### src/rtl/prio_drain_arbiter.sv
// Packet-granular arbiter draining NUM_PRIO packet FIFOs into one SRAM write port; grant locks until eop.
// Latency: grant in IDLE, first pop next cycle, registered word one cycle after each pop.
// Backpressure: sram_ready low stalls pops with grant held. Define PRIO_DRAIN_ARBITER_RR_EN for round-robin.
module prio_drain_arbiter #(
  parameter int NUM_PRIO      = 8,
  parameter int DATA_WIDTH    = 16,
  parameter int MAX_PKT_WORDS = 64,
  localparam int PW = (NUM_PRIO > 1) ? $clog2(NUM_PRIO) : 1,
  localparam int CW = $clog2(MAX_PKT_WORDS + 1)
) (
  input  logic                           clk,
  input  logic                           rst,
  input  logic [NUM_PRIO-1:0]            q_ready,
  input  logic [NUM_PRIO-1:0]            q_sop,
  input  logic [NUM_PRIO-1:0]            q_eop,
  input  logic [NUM_PRIO*DATA_WIDTH-1:0] q_data,
  output logic [NUM_PRIO-1:0]            q_pop,
  input  logic                           sram_ready,
  output logic                           out_sop,
  output logic                           out_eop,
  output logic                           out_vld,
  output logic [DATA_WIDTH-1:0]          out_data,
  output logic [PW-1:0]                  out_prio,
  output logic                           busy,
  output logic                           pkt_err
);

  typedef enum logic {IDLE, XFER} state_t;

  state_t                state, state_nxt;
  logic [PW-1:0]         grant, winner;
  logic [CW-1:0]         cnt;
  logic                  pop, w_sop, w_eop, sop_err, trunc, pkt_end;
  logic [DATA_WIDTH-1:0] w_data;
  logic [DATA_WIDTH-1:0] head [NUM_PRIO];

`ifdef PRIO_DRAIN_ARBITER_RR_EN
  logic [PW-1:0] rr_ptr;
  logic [PW-1:0] idx;
`endif

  for (genvar i = 0; i < NUM_PRIO; i++) begin : g_head
    assign head[i] = q_data[i*DATA_WIDTH +: DATA_WIDTH];
  end

  // Descending scan so the lowest index (or offset from the pointer) wins.
  always_comb begin
    winner = '0;
`ifdef PRIO_DRAIN_ARBITER_RR_EN
    idx = '0;
    for (int k = NUM_PRIO - 1; k >= 0; k--) begin
      idx = PW'((int'(rr_ptr) + k) % NUM_PRIO);
      if (q_ready[idx]) winner = idx;
    end
`else
    for (int i = NUM_PRIO - 1; i >= 0; i--) begin
      if (q_ready[PW'(i)]) winner = PW'(i);
    end
`endif
  end

  always_comb begin
    w_sop     = q_sop[grant];
    w_eop     = q_eop[grant];
    w_data    = head[grant];
    pop       = (state == XFER) && sram_ready && q_ready[grant];
    sop_err   = pop && (cnt == '0) && !w_sop;
    // The word that fills the packet to the limit closes it even without eop.
    trunc     = pop && !sop_err && !w_eop && (cnt == CW'(MAX_PKT_WORDS - 1));
    pkt_end   = pop && (sop_err || w_eop || trunc);
    q_pop     = '0;
    if (pop) q_pop[grant] = 1'b1;
    state_nxt = state;
    case (state)
      IDLE:    if (|q_ready) state_nxt = XFER;
      XFER:    if (pkt_end) state_nxt = IDLE;
      default: state_nxt = IDLE;
    endcase
  end

  always_ff @(posedge clk) begin
    if (rst) begin
      state    <= IDLE;
      grant    <= '0;
      cnt      <= '0;
      out_vld  <= 1'b0;
      out_sop  <= 1'b0;
      out_eop  <= 1'b0;
      out_data <= '0;
      pkt_err  <= 1'b0;
`ifdef PRIO_DRAIN_ARBITER_RR_EN
      rr_ptr   <= '0;
`endif
    end else begin
      state   <= state_nxt;
      out_vld <= 1'b0;
      pkt_err <= 1'b0;
      if (state == IDLE && |q_ready) begin
        grant <= winner;
        cnt   <= '0;
      end
      if (pop) begin
        if (sop_err) begin
          pkt_err <= 1'b1;
        end else begin
          out_vld  <= 1'b1;
          out_data <= w_data;
          out_sop  <= w_sop;
          out_eop  <= w_eop | trunc;
          pkt_err  <= trunc;
        end
        cnt <= pkt_end ? '0 : cnt + 1'b1;
      end
`ifdef PRIO_DRAIN_ARBITER_RR_EN
      if (pkt_end) rr_ptr <= (grant == PW'(NUM_PRIO - 1)) ? '0 : grant + 1'b1;
`endif
    end
  end

  assign busy     = (state == XFER);
  assign out_prio = grant;

endmodule

### config.mk
export PLATFORM = ihp-sg13g2
export DESIGN_NAME = prio_drain_arbiter
export DESIGN_NICKNAME = d
export VERILOG_FILES = /design/src/rtl/prio_drain_arbiter.sv
export SDC_FILE = /design/constraint.sdc
export NUM_CORES = 1
export LEC_CHECK = 0
export BUFFER_PORTS_ARGS = -buffer_cell sg13g2_buf_2
export CAP_MARGIN = 0
export CORE_UTILIZATION = 41
export DETAILED_ROUTE_END_ITERATION = 6
export PLACE_DENSITY_LB_ADDON = 0.2
export SLEW_MARGIN = 0
export SYNTH_ARGS = -nofsm -noshare
export SYNTH_HDL_FRONTEND = slang
export SYNTH_SLANG_ARGS = --single-unit
### constraint.sdc
create_clock -name clk -period 1.5 [get_ports clk]
set_input_delay 0.3 -clock clk [delete_from_list [all_inputs] [get_ports clk]]
set_output_delay 0.3 -clock clk [all_outputs]
set_load 0.005 [all_outputs]
==> Yosys cells after proc, flatten, opt, wreduce, memory -nomap -nowiden <==
Cells that the tools add are included.
{ "op_classes": {"add_sub_neg": 1, "muxes": 24, "div": 0, "n_lt_le_gt_ge": 3, "bitwise": 5, "n_eq_ne": 1, "multipliers": 0, "reduce_logical": 20, "shifts": 0} }
{ "ops": {"columns": ["operator", "count"], "rows": [
  ["$bmux W16 S3", 1],
  ["$mux W16", 2],
  ["$mux W7", 3],
  ["$logic_and A1 B1 Y1", 10],
  ["$bmux W1 S3", 3],
  ["$mux W1", 8],
  ["$mux W8", 1],
  ["$reduce_or A8 Y1", 1],
  ["$add A7 B1 Y7 const B", 1],
  ["$eq A7 B6 Y1 const B", 1],
  ["$logic_not A7 Y1", 1],
  ["$mux W3", 2],
  ["$ge A4 B4 Y1 const B", 1],
  ["$lt A3 B4 Y1 const B", 1],
  ["$mux W2", 2],
  ["$not A3 Y4", 1],
  ["$demux W1 S3", 1],
  ["$ge A3 B1 Y1 const B", 1],
  ["$logic_not A1 Y1", 3],
  ["$not A1 Y1", 3],
  ["$logic_or A1 B1 Y1", 2],
  ["$pmux W1 S2", 1],
  ["$reduce_and A2 Y1", 1],
  ["$reduce_bool A2 Y1", 1],
  ["other kinds (2)", 2]
]} }
{ "totals": {"latch_bits": 0, "output_inout_bits": 32, "memories": 0, "reg_bits": 31, "word_cells": 62, "ramBits": 0, "rom_bits": 0, "input_bits": 155} }

==> Depth between registers and ports, before layout <==
Gate-level depths: netlist of run 1.
{ "logic_depth": {"depth_word": 13, "depth_mapped": 8} }

==> Worst setup path after synthesis of run 1 <==
OpenSTA, ideal clock, no wires.
{ "synth_timing": {"kind": "reg2reg", "from": "register grant[0], in the netlist out_prio[0]", "to": "register out_data[0]", "t_required_ns": 1.374, "path_slack_ns": 0.216, "stages_incl_launch_ff": 9, "arrival_time_ns": 1.158, "path_buffers": 3, "path_cell_list": "dfrbpq_1 buf_16 mux4_1 or4_1 o21ai_1 buf_2 buf_4 nand2_1 a21oi_1"} }
{ "synth_between": {"elab_chain_len": 7} }
{ "synth_rtl": {"columns": ["element", "line", "rtl"], "rows": [
  ["start: declaration", "31", "logic [PW-1:0] grant, winner;"],
  ["start signal: assignment", "99", "grant <= winner;"],
  ["$bmux W1 S3", "66", "pop = (state == XFER) && sram_ready && q_ready[grant];"],
  ["$mux W1 (implied by the code)", "66", null],
  ["$logic_and A1 B1 Y1", "66", null],
  ["$logic_and A1 B1 Y1 (2 in series)", "67", "sop_err = pop && (cnt == '0) && !w_sop;"],
  ["$not A1 Y1 (no line)", null, null],
  ["$reduce_and A2 Y1 (no line)", null, null],
  ["end signal: assignment", "107", "out_data <= w_data;"],
  ["end: declaration", "22", "output logic [DATA_WIDTH-1:0] out_data,"]
]} }
Several ways; a longest one is shown, not always the timed one. The select of a mux whose other input is x is not followed.
A chain may end at the register's enable or synchronous reset.

==> Final worst setup path of run 1 <==
{ "layout_timing": {"from": "register grant[0], in the netlist out_prio[0]", "to": "output q_pop[2]"} }
{ "layout_between": {"elab_chain_len": 5} }
{ "layout_rtl": {"columns": ["element", "line", "rtl"], "rows": [
  ["$lt A3 B4 Y1 (implied by the code) / $ge A3 B1 Y1 (equally long branches)", "72", "if (pop) q_pop[grant] = 1'b1;"],
  ["$logic_and A1 B1 Y1 (implied by the code)", "72", null],
  ["$mux W1 (implied by the code)", "72", null],
  ["$demux W1 S3", "72", null],
  ["$mux W8 (*)", "72", null],
  ["end: declaration", "17", "output logic [NUM_PRIO-1:0] q_pop,"]
]} }
Every way passes the cells marked *; elsewhere a longest branch is shown, timed or not. The select of a mux whose other input is x is not followed.

==> flow_summary.toml, run 1 <==
[floorplanning]
rows = 24
fp.coreArea_um2 = 8450
boundaryPins = 187
die_w_um = 129
initial_core_util_pct = 42.6
taps = 0
dieArea_um2 = 16600
die_h_um = 129

[timing]
fin_crit_sh_pct = 93.9
period_needed_ns = 1.41
finalSetupViolCount = 0
max_clock_freq_ghz = 0.710
hold_violations = 0
maxSlewHeadroom_pct = 87.5
rsz0062_at_grt = "no"
fin_skew_ns = 0.00442
worst_slack_ns = 0.0917
tightest_slew_ns = 0.314
finalMaxSlewViolations = 0
drv_fanout = 0

[detailed_routing]
avgRoutedWirePerCell_um = 25.0
drt_iter0_drc = 118
vias = 1972
wl_mm = 9.31
ant_nets = 0
route.detailed.drc = 0
dr.pass1.iters = 4
vias_per_cell = 5.29

[flow_run]
drv_cap = 0

[logic_synthesis]
synth_area_per_cell_um2 = 17.0
ys_top_cells_by_area = "dfrbpq_1, mux4_1, nand2_1, a21oi_1, nor3_1"
synth_cells = 212
synth_cell_type_count = 29
yosysWarnings = 1
synth_area_um2 = 3600
seq_area_frac_synth_pct = 40.8
synth_top_area_share_pct = 40.8
yosys.area.top_type = "dfrbpq_1"
synth_seq_cells = 30

[cells_and_area]
stdcell_area_um2 = 4990
area_growth_pct = 38.6
layout-drive-gt1-share_pct = 34.6
final_cells = 373
nets = 528
diodes = 0
nFillCells = 477

[setup_path]
required_ns = 1.20
start_kind = "flip-flop"
crit_type = "flip-flop to output port"
cp-end-kind = "output port"
cp_max_fo = 8
arrival_ns = 1.11

[clocking]
clkLatencyLatePin_ns = 0.22
cts_sinks = 30
numCtsBuffers = 9
cts_hold_buf = 0
clockRootBuffer = "buf_4"
path_clk_slew_ns = 0.04
cts_tree = "done"
clockBufferDepth = 2
h-tree-depth = 3

[pwr]
peakVddDrop_mv = 4.19
powerDensity_nw_per_um2 = 362
p_leak_nw = 239

[global_routing]
antenna_found_initial = 0
grt-ovfl-total = 0
grt_pass1_wl_mm = 13.9
grt_pass1_vias = 2048
grt_max_degree = 9
track_usage_pct = 7.89

[placement]
placed_cell_area_um2 = 4810
pre_cts_slack_ns = -0.0161
gp_routability_congestion = 0.568
io_buffer_count = 109
dp_hpwl_mm = 7.84
dp.cells = 359

[run_status]
status = "completed"

[hold_path]
min_path_type = "flip-flop to flip-flop"
## worst paths after layout
| path | start | endpoint | slack (ns) | cells past startpoint |
|---|---|---|---|---|
| setup reg to reg | out_prio[0] | cnt[1] | 0.10 | 7 |
| hold / removal | out_data[11] | out_data[11] | 0.30 | 2 |
| hold reg to reg | out_data[11] | out_data[11] | 0.30 | 2 |
| setup / recovery | out_prio[0] | q_pop[2] | 0.09 | 5 |
## where the power goes
part / total, W / switching, W / internal, W
clock network: 0.000421 / 0.000198 / 0.000223
logic: 0.000265 / 0.000114 / 0.000151
registers: 0.00112 / 0.0000113 / 0.00111
total: 0.00181 / 0.000323 / 0.00148
## layer usage
layer	wire [um]	global-route usage (%)	share of wire [%]	vias to the layer above
Metal5	0	0	0	-
Metal3	4150	12.2	45	28
Metal2	5050	20.3	54	858
Metal4	118	0	1.3	0
Metal1	-	-	-	1086
## kinds of logic (layout without fill, tap and decap cells)
kind of cell | Yosys count | in the layout | synth area share (%)
compound gates | 43 | 43 | 11.4
buf+inv | 26 | 154 | 6.60
flops | 30 | 30 | 40.8
mux | 19 | 19 | 19.0
other cells | 2 | 35 | 0.403
simple gates | 92 | 92 | 21.8
## per-stage QoR
stage / total power [W] / utilization [%] / hold WS, ns / TNS [ns]
after global routing: 0.00188 / 59.1 / 0.306 / 0
after detailed placement: 0.00139 / 56.9 / 0.290 / -0.0166
after floorplan: 0.00128 / - / 0.276 / 0
after global placement: 0.00138 / 56.9 / 0.287 / 0
final: 0.00181 / 59.1 / 0.298 / 0
after CTS: 0.00182 / 58.6 / 0.301 / 0
## area by class of cell
cell class / instances / area, um^2 / share of cell area (%)
clock buffers: 9 / 131 / 2.62
clock inverters: 2 / 10.9 / 0.218
inverters: 8 / 43.5 / 0.873
multi-input cells: 154 / 1880 / 37.7
flip-flops and latches: 30 / 1470 / 29.5
tie cells: 35 / 254 / 5.09
repair buffers: 135 / 1200 / 24.0
## state kept, by name (all words and copies together) (netlist names)
| signal | count |
|---|---|
| busy | 1 |
| cnt | 7 |
| out_data | 16 |
| out_eop | 1 |
| out_prio | 2 |
| out_sop | 1 |
| out_vld | 1 |
| pkt_err | 1 |
## cells in the mapped netlist
| library cell | instances |
|---|---|
| nor3_1 | 11 |
| buf_16 | 1 |
| and3_1 | 1 |
| buf_2 | 2 |
| mux2_1 | 2 |
| nor2_1 | 11 |
| mux4_1 | 17 |
| nor2b_1 | 1 |
| dfrbpq_1 | 30 |
| or2_1 | 1 |
| and2_1 | 4 |
| a221oi_1 | 1 |
| tielo | 1 |
| nor4_1 | 5 |
| buf_4 | 3 |
| a21oi_1 | 26 |
| a21oi_2 | 1 |
| nand3_1 | 2 |
| a22oi_1 | 5 |
| inv_1 | 8 |
| nand2_1 | 41 |
| or4_1 | 2 |
| nand2b_1 | 7 |
| and4_1 | 2 |
| buf_1 | 12 |
| o21ai_1 | 10 |
| nand4_1 | 3 |
| tiehi | 1 |
| nand3b_1 | 1 |
## cells in the final DEF, fill, tap and decap left out, drive strengths merged
cell type  count
buf          144
a221oi         1
tiehi         30
inv           10
nor3          11
mux2           2
and3           1
mux4          17
and4           2
nand2         41
tielo          5
or4            2
or2            1
nor2b          1
nor4           5
nand4          3
a22oi          5
o21ai         10
nand2b         7
and2           4
nand3          2
nor2          11
nand3b         1
a21oi         27
dfrbpq        30
## worst max-delay path, stage by stage, from the launching register on
cell	delay, ns
dfrbpq_2	0.24
mux2_1	0.17
nand4_1	0.15
buf_1	0.13
nor2_1	0.10
buf_2	0.10
## repair_timing
item	4_1_cts	5_1_grt
pin swaps	0	2
setup endpoints to repair	4	6
setup buffers	0	3
resized for setup	1	5
No activity file was read; power rests on OpenSTA's default activity.
==> run 2, diff against run 1 <==
--- a/config.mk
+++ b/config.mk
@@ -7,7 +7,7 @@
 export LEC_CHECK = 0
 export BUFFER_PORTS_ARGS = -buffer_cell sg13g2_buf_2
 export CAP_MARGIN = 0
-export CORE_UTILIZATION = 41
+export CORE_UTILIZATION = 30
 export DETAILED_ROUTE_END_ITERATION = 6
 export PLACE_DENSITY_LB_ADDON = 0.2
 export SLEW_MARGIN = 0
==> run 2 against run 1 <==
  * Hold slack better by 0.0015 ns
  * Cell area is 2.5% higher
  * Routed wire length up 1.6%
  * Sequential share of layout area fell by 0.76 points
  * Via count increased by 2.9%
  * Largest cell class unchanged
  * Largest power group unchanged
==> flow_summary.toml, run 2 (synthesized netlist as in run 1, its figures left out) <==
[run_status]
status = "completed"

[floorplanning]
boundaryPins = 187
die_h_um = 145
fp.coreArea_um2 = 11500
initial_core_util_pct = 31.2
dieArea_um2 = 20900
rows = 28
die_w_um = 145
taps = 0

[detailed_routing]
wl_mm = 9.47
avgRoutedWirePerCell_um = 24.8
route.detailed.drc = 0
vias_per_cell = 5.31
dr.pass1.iters = 4
ant_nets = 0
vias = 2030
drt_iter0_drc = 79

[clocking]
numCtsBuffers = 9
cts_tree = "done"
clockRootBuffer = "buf_4"
cts_hold_buf = 0
cts_sinks = 30
clkLatencyLatePin_ns = 0.22
clockBufferDepth = 2
h-tree-depth = 3
path_clk_slew_ns = 0.04

[hold_path]
min_to = "out_data[13]"
whs_path_depth = 2
min_path_type = "flip-flop to flip-flop"
worstHoldStart = "out_data[13]"

[setup_path]
cp_max_fo = 6
arrival_ns = 1.07
rr_endpoint = "cnt[3]"
cp-end-kind = "output port"
rrSetupSlack_ns = 0.17
crit_type = "flip-flop to output port"
required_ns = 1.20
r2r_start = "out_prio[0]"
r2r_cells = 8
start_kind = "flip-flop"

[placement]
dp_hpwl_mm = 8.00
gp_routability_congestion = 0.590
io_buffer_count = 109

[timing]
max_clock_freq_ghz = 0.731
fin_skew_ns = 0.00516
period_needed_ns = 1.37
fin_crit_sh_pct = 91.2
drv_fanout = 0
finalSetupViolCount = 0
finalMaxSlewViolations = 0
rsz0062_at_grt = "no"
hold_violations = 0
tightest_slew_ns = 0.350
maxSlewHeadroom_pct = 86.1

[global_routing]
grt_max_degree = 9
track_usage_pct = 6.16
grt_pass1_wl_mm = 14.3
grt-ovfl-total = 0
antenna_found_initial = 0
grt_pass1_vias = 2187

[pwr]
powerDensity_nw_per_um2 = 355
p_leak_nw = 420
peakVddDrop_mv = 3.67
finalPower_w = 0.00181

[cells_and_area]
layout-drive-gt1-share_pct = 33.8
final_common_cell = "buf_2"
top_register = "out_data"
area_growth_pct = 42.1
diodes = 0
nets = 537
post-route-util_pct = 44.4
largest_register_ffs = 16
nFillCells = 738
final_cell_mix = "buf_2, nand2_1, tiehi"

[flow_run]
drv_cap = 0
## run 2: report_power, final
group          total, W  internal (W)  switching (W)
logic          0.000276      0.000160       0.000116
clock network  0.000420      0.000223       0.000197
registers       0.00112       0.00111      0.0000101
## run 2: layout make-up
type / count / area [um^2] / share of cell area, %
multi-input combinational: 154 / 1890 / 36.9
sequential: 30 / 1470 / 28.8
timing repair buffer: 144 / 1320 / 25.7
tie: 35 / 254 / 4.97
clock buffer: 9 / 131 / 2.55
inverter: 8 / 43.5 / 0.851
clock inverter: 2 / 10.9 / 0.213
## run 2: layer usage
| metal | vias up | wire [um] | global-route usage (%) |
|---|---|---|---|
| Metal1 | 1112 | - | - |
| Metal2 | 900 | 4740 | 13.6 |
| Metal5 | - | 0 | 0 |
| Metal3 | 18 | 4630 | 11.3 |
| Metal4 | 0 | 93 | 0 |
## run 2: timing repair
item / 4_1_cts / 5_1_grt
setup endpoints to repair: 11 / 23
pin swaps: 0 / 1
gates resized for setup: 0 / 4
setup buffers: 2 / 2
## run 2: worst max-delay path: stages, from the launching register on
cell and delay, ns:
dfrbpq_2 0.22, mux2_1 0.15, and4_1 0.17, buf_1 0.11
and2_1 0.11, buf_2 0.08
## run 2: stage by stage
step	setup TNS, ns	hold slack (ns)	area, um^2	setup WS (ns)	cells
final	0	0.299	5110	0.132	382
after floorplan	0	0.276	3840	0.216	245
after detailed placement	-0.373	0.292	4910	-0.0467	367
after CTS	0	0.302	5080	0.00579	380
after global routing	0	0.327	5110	0.0140	382
after global placement	-0.103	0.287	4910	-0.0124	367
## run 2: how the worst max path moves through the flow
| stage | start | end | slack, ns | depth (start not counted) |
|---|---|---|---|---|
| after global routing | out_prio[1] | q_pop[0] | 0.01 | 5 |
| after global placement | q_sop[3] | out_data[9] | -0.01 | 7 |
| final | out_prio[0] | q_pop[3] | 0.13 | 5 |
| after detailed placement | q_sop[3] | out_data[8] | -0.05 | 7 |
| after floorplan | out_prio[0] | out_data[0] | 0.22 | 8 |
| after CTS | out_prio[1] | out_prio[1] | 0.006 | 3 |
==> run 3, diff against run 2 <==
--- a/config.mk
+++ b/config.mk
@@ -8,6 +8,7 @@
 export BUFFER_PORTS_ARGS = -buffer_cell sg13g2_buf_2
 export CAP_MARGIN = 0
 export CORE_UTILIZATION = 30
+export CTS_BUF_LIST = sg13g2_buf_4 sg13g2_buf_8
 export DETAILED_ROUTE_END_ITERATION = 6
 export PLACE_DENSITY_LB_ADDON = 0.2
 export SLEW_MARGIN = 0
==> constraint.sdc (replaced) <==
create_clock -name clk -period 1.5 [get_ports clk]
set_input_delay 0.075 -clock clk [delete_from_list [all_inputs] [get_ports clk]]
set_output_delay 0.075 -clock clk [all_outputs]
set_load 0.005 [all_outputs]
==> run 3 against run 2 <==
  * Cell count fell by 1.3%
  * Combinational power fell by 3%
  * Cell area decreased by 1.1%
  * Non-clock buffer count down 5
  * Die area did not move
  * Highest routed layer unchanged
  * Via count shrank 3.4%
  * Sequential power barely moved
  * Critical path type is now flip-flop to flip-flop
==> flow_summary.toml, run 3 (synthesized netlist as in run 1, its figures left out) <==
[run_status]
status = "completed"

[cells_and_area]
post-route-util_pct = 43.8
final_cell_mix = "buf_2, nand2_1, tiehi"
regArea_um2 = 1470
multi_input_area_um2 = 1890
largest_register_ffs = 16
nFillCells = 730
top_register = "out_data"
layout-drive-gt1-share_pct = 33.2
final_common_cell = "buf_2"
diodes = 0
nets = 532
area_growth_pct = 40.5

[setup_path]
required_ns = 1.60
crit_top_cell = "buf_1"
arrival_ns = 1.46
crit_chain = "mux4_1, buf_1, nor4_2, a221oi_1, buf_2, buf_1, a22oi_1, o21ai_1"
start_kind = "flip-flop"
slowest_stage = "mux4_1"
cp-end-kind = "flip-flop"
cp_max_fo = 7
crit_type = "flip-flop to flip-flop"
cp_slowest_stage_delay_ns = 0.26

[detailed_routing]
avgRoutedWirePerCell_um = 25.5
drt_iter0_drc = 72
wl_mm = 9.60
vias_per_cell = 5.20
ant_nets = 0
dr.pass1.iters = 4
vias = 1961
route.detailed.drc = 0

[global_routing]
grt_pass1_wl_mm = 15.0
grt-ovfl-total = 0
track_usage_pct = 6.37
grt_max_degree = 9
grt_pass1_vias = 2187
antenna_found_initial = 0

[timing]
tightest_slew_ns = 0.351
holdWs_ns = 0.118
finalSetupViolCount = 0
fin_skew_ns = 0.00396
finalMaxSlewViolations = 0
rsz0062_at_grt = "no"
max_clock_freq_ghz = 0.733
maxSlewHeadroom_pct = 86.0
period_needed_ns = 1.36
hold_violations = 0
drv_fanout = 0
fin_crit_sh_pct = 90.9

[floorplanning]
rows = 28
boundaryPins = 187
die_w_um = 145
dieArea_um2 = 20900
taps = 0
fp.coreArea_um2 = 11500
initial_core_util_pct = 31.2
die_h_um = 145

[placement]
dp_hpwl_mm = 8.16
io_buffer_count = 109
gp_routability_congestion = 0.590

[flow_run]
drv_cap = 0

[clocking]
cts_tree = "done"
h-tree-depth = 3
cts_sinks = 30
cts_hold_buf = 0
clockRootBuffer = "buf_4"
numCtsBuffers = 9
path_clk_slew_ns = 0.04
clockBufferDepth = 2
clkLatencyLatePin_ns = 0.22

[hold_path]
min_path_type = "input pin to flip-flop"

[pwr]
peakVddDrop_mv = 6.64
p_leak_nw = 426
powerDensity_nw_per_um2 = 356
finalPower_w = 0.00180
[run 3: worst max-delay path: cells and delay by family (launching register included)]
family | cells | cell delay (ns)
buffers and inverters | 3 | 0.35
DFF | 1 | 0.23
and+or+nand+nor | 1 | 0.19
muxes | 1 | 0.26
AOI/OAI and AO/OA | 3 | 0.21
[run 3: layout make-up]
class                      instances  area share [%]
clock buffer                       9            2.58
tie                               35            5.02
clock inverter                     2           0.215
inverter                           8           0.861
timing repair buffer             139            24.9
sequential                        30            29.1
multi-input combinational        154            37.4
[run 3: final timing paths]
path                     start      endpoint  slack (ns)  depth (start not counted)
setup / recovery   out_prio[0]        cnt[3]        0.14                          8
hold / removal      q_ready[0]   out_prio[0]        0.12                          4
setup reg to reg   out_prio[0]        cnt[3]        0.14                          8
hold reg to reg   out_data[14]  out_data[14]        0.30                          2
[run 3: timing repair]
action                                  in CTS  in global routing
hold endpoints to repair                     0                  0
gates resized for setup                      1                  1
pin swaps                                    1                  0
setup buffers                                2                  0
endpoints found under the setup margin      16                 14
[run 3: layer usage]
layer / routed length [um] / track usage (%)
Metal4: 118 / 0
Metal3: 4570 / 11.1
Metal2: 4910 / 14.8
Metal5: 0 / 0
[run 3: through the flow]
stage	TNS [ns]	setup slack, ns	instances	area (um^2)
2_1_floorplan	0	0.216	245	3840
3_3_place_gp	-0.0855	-0.0198	364	4870
3_5_place_dp	-0.109	-0.0305	364	4870
4_1_cts	0	0.0650	377	5050
5_1_grt	0	0.0127	377	5060
6_report	0	0.137	377	5060
[run 3: where the power goes]
part	switching [W]	internal, W	total [W]
clock network	0.000192	0.000223	0.000415
logic	0.000114	0.000155	0.000269
registers	0.0000102	0.00111	0.00112
total	0.000315	0.00149	0.00180
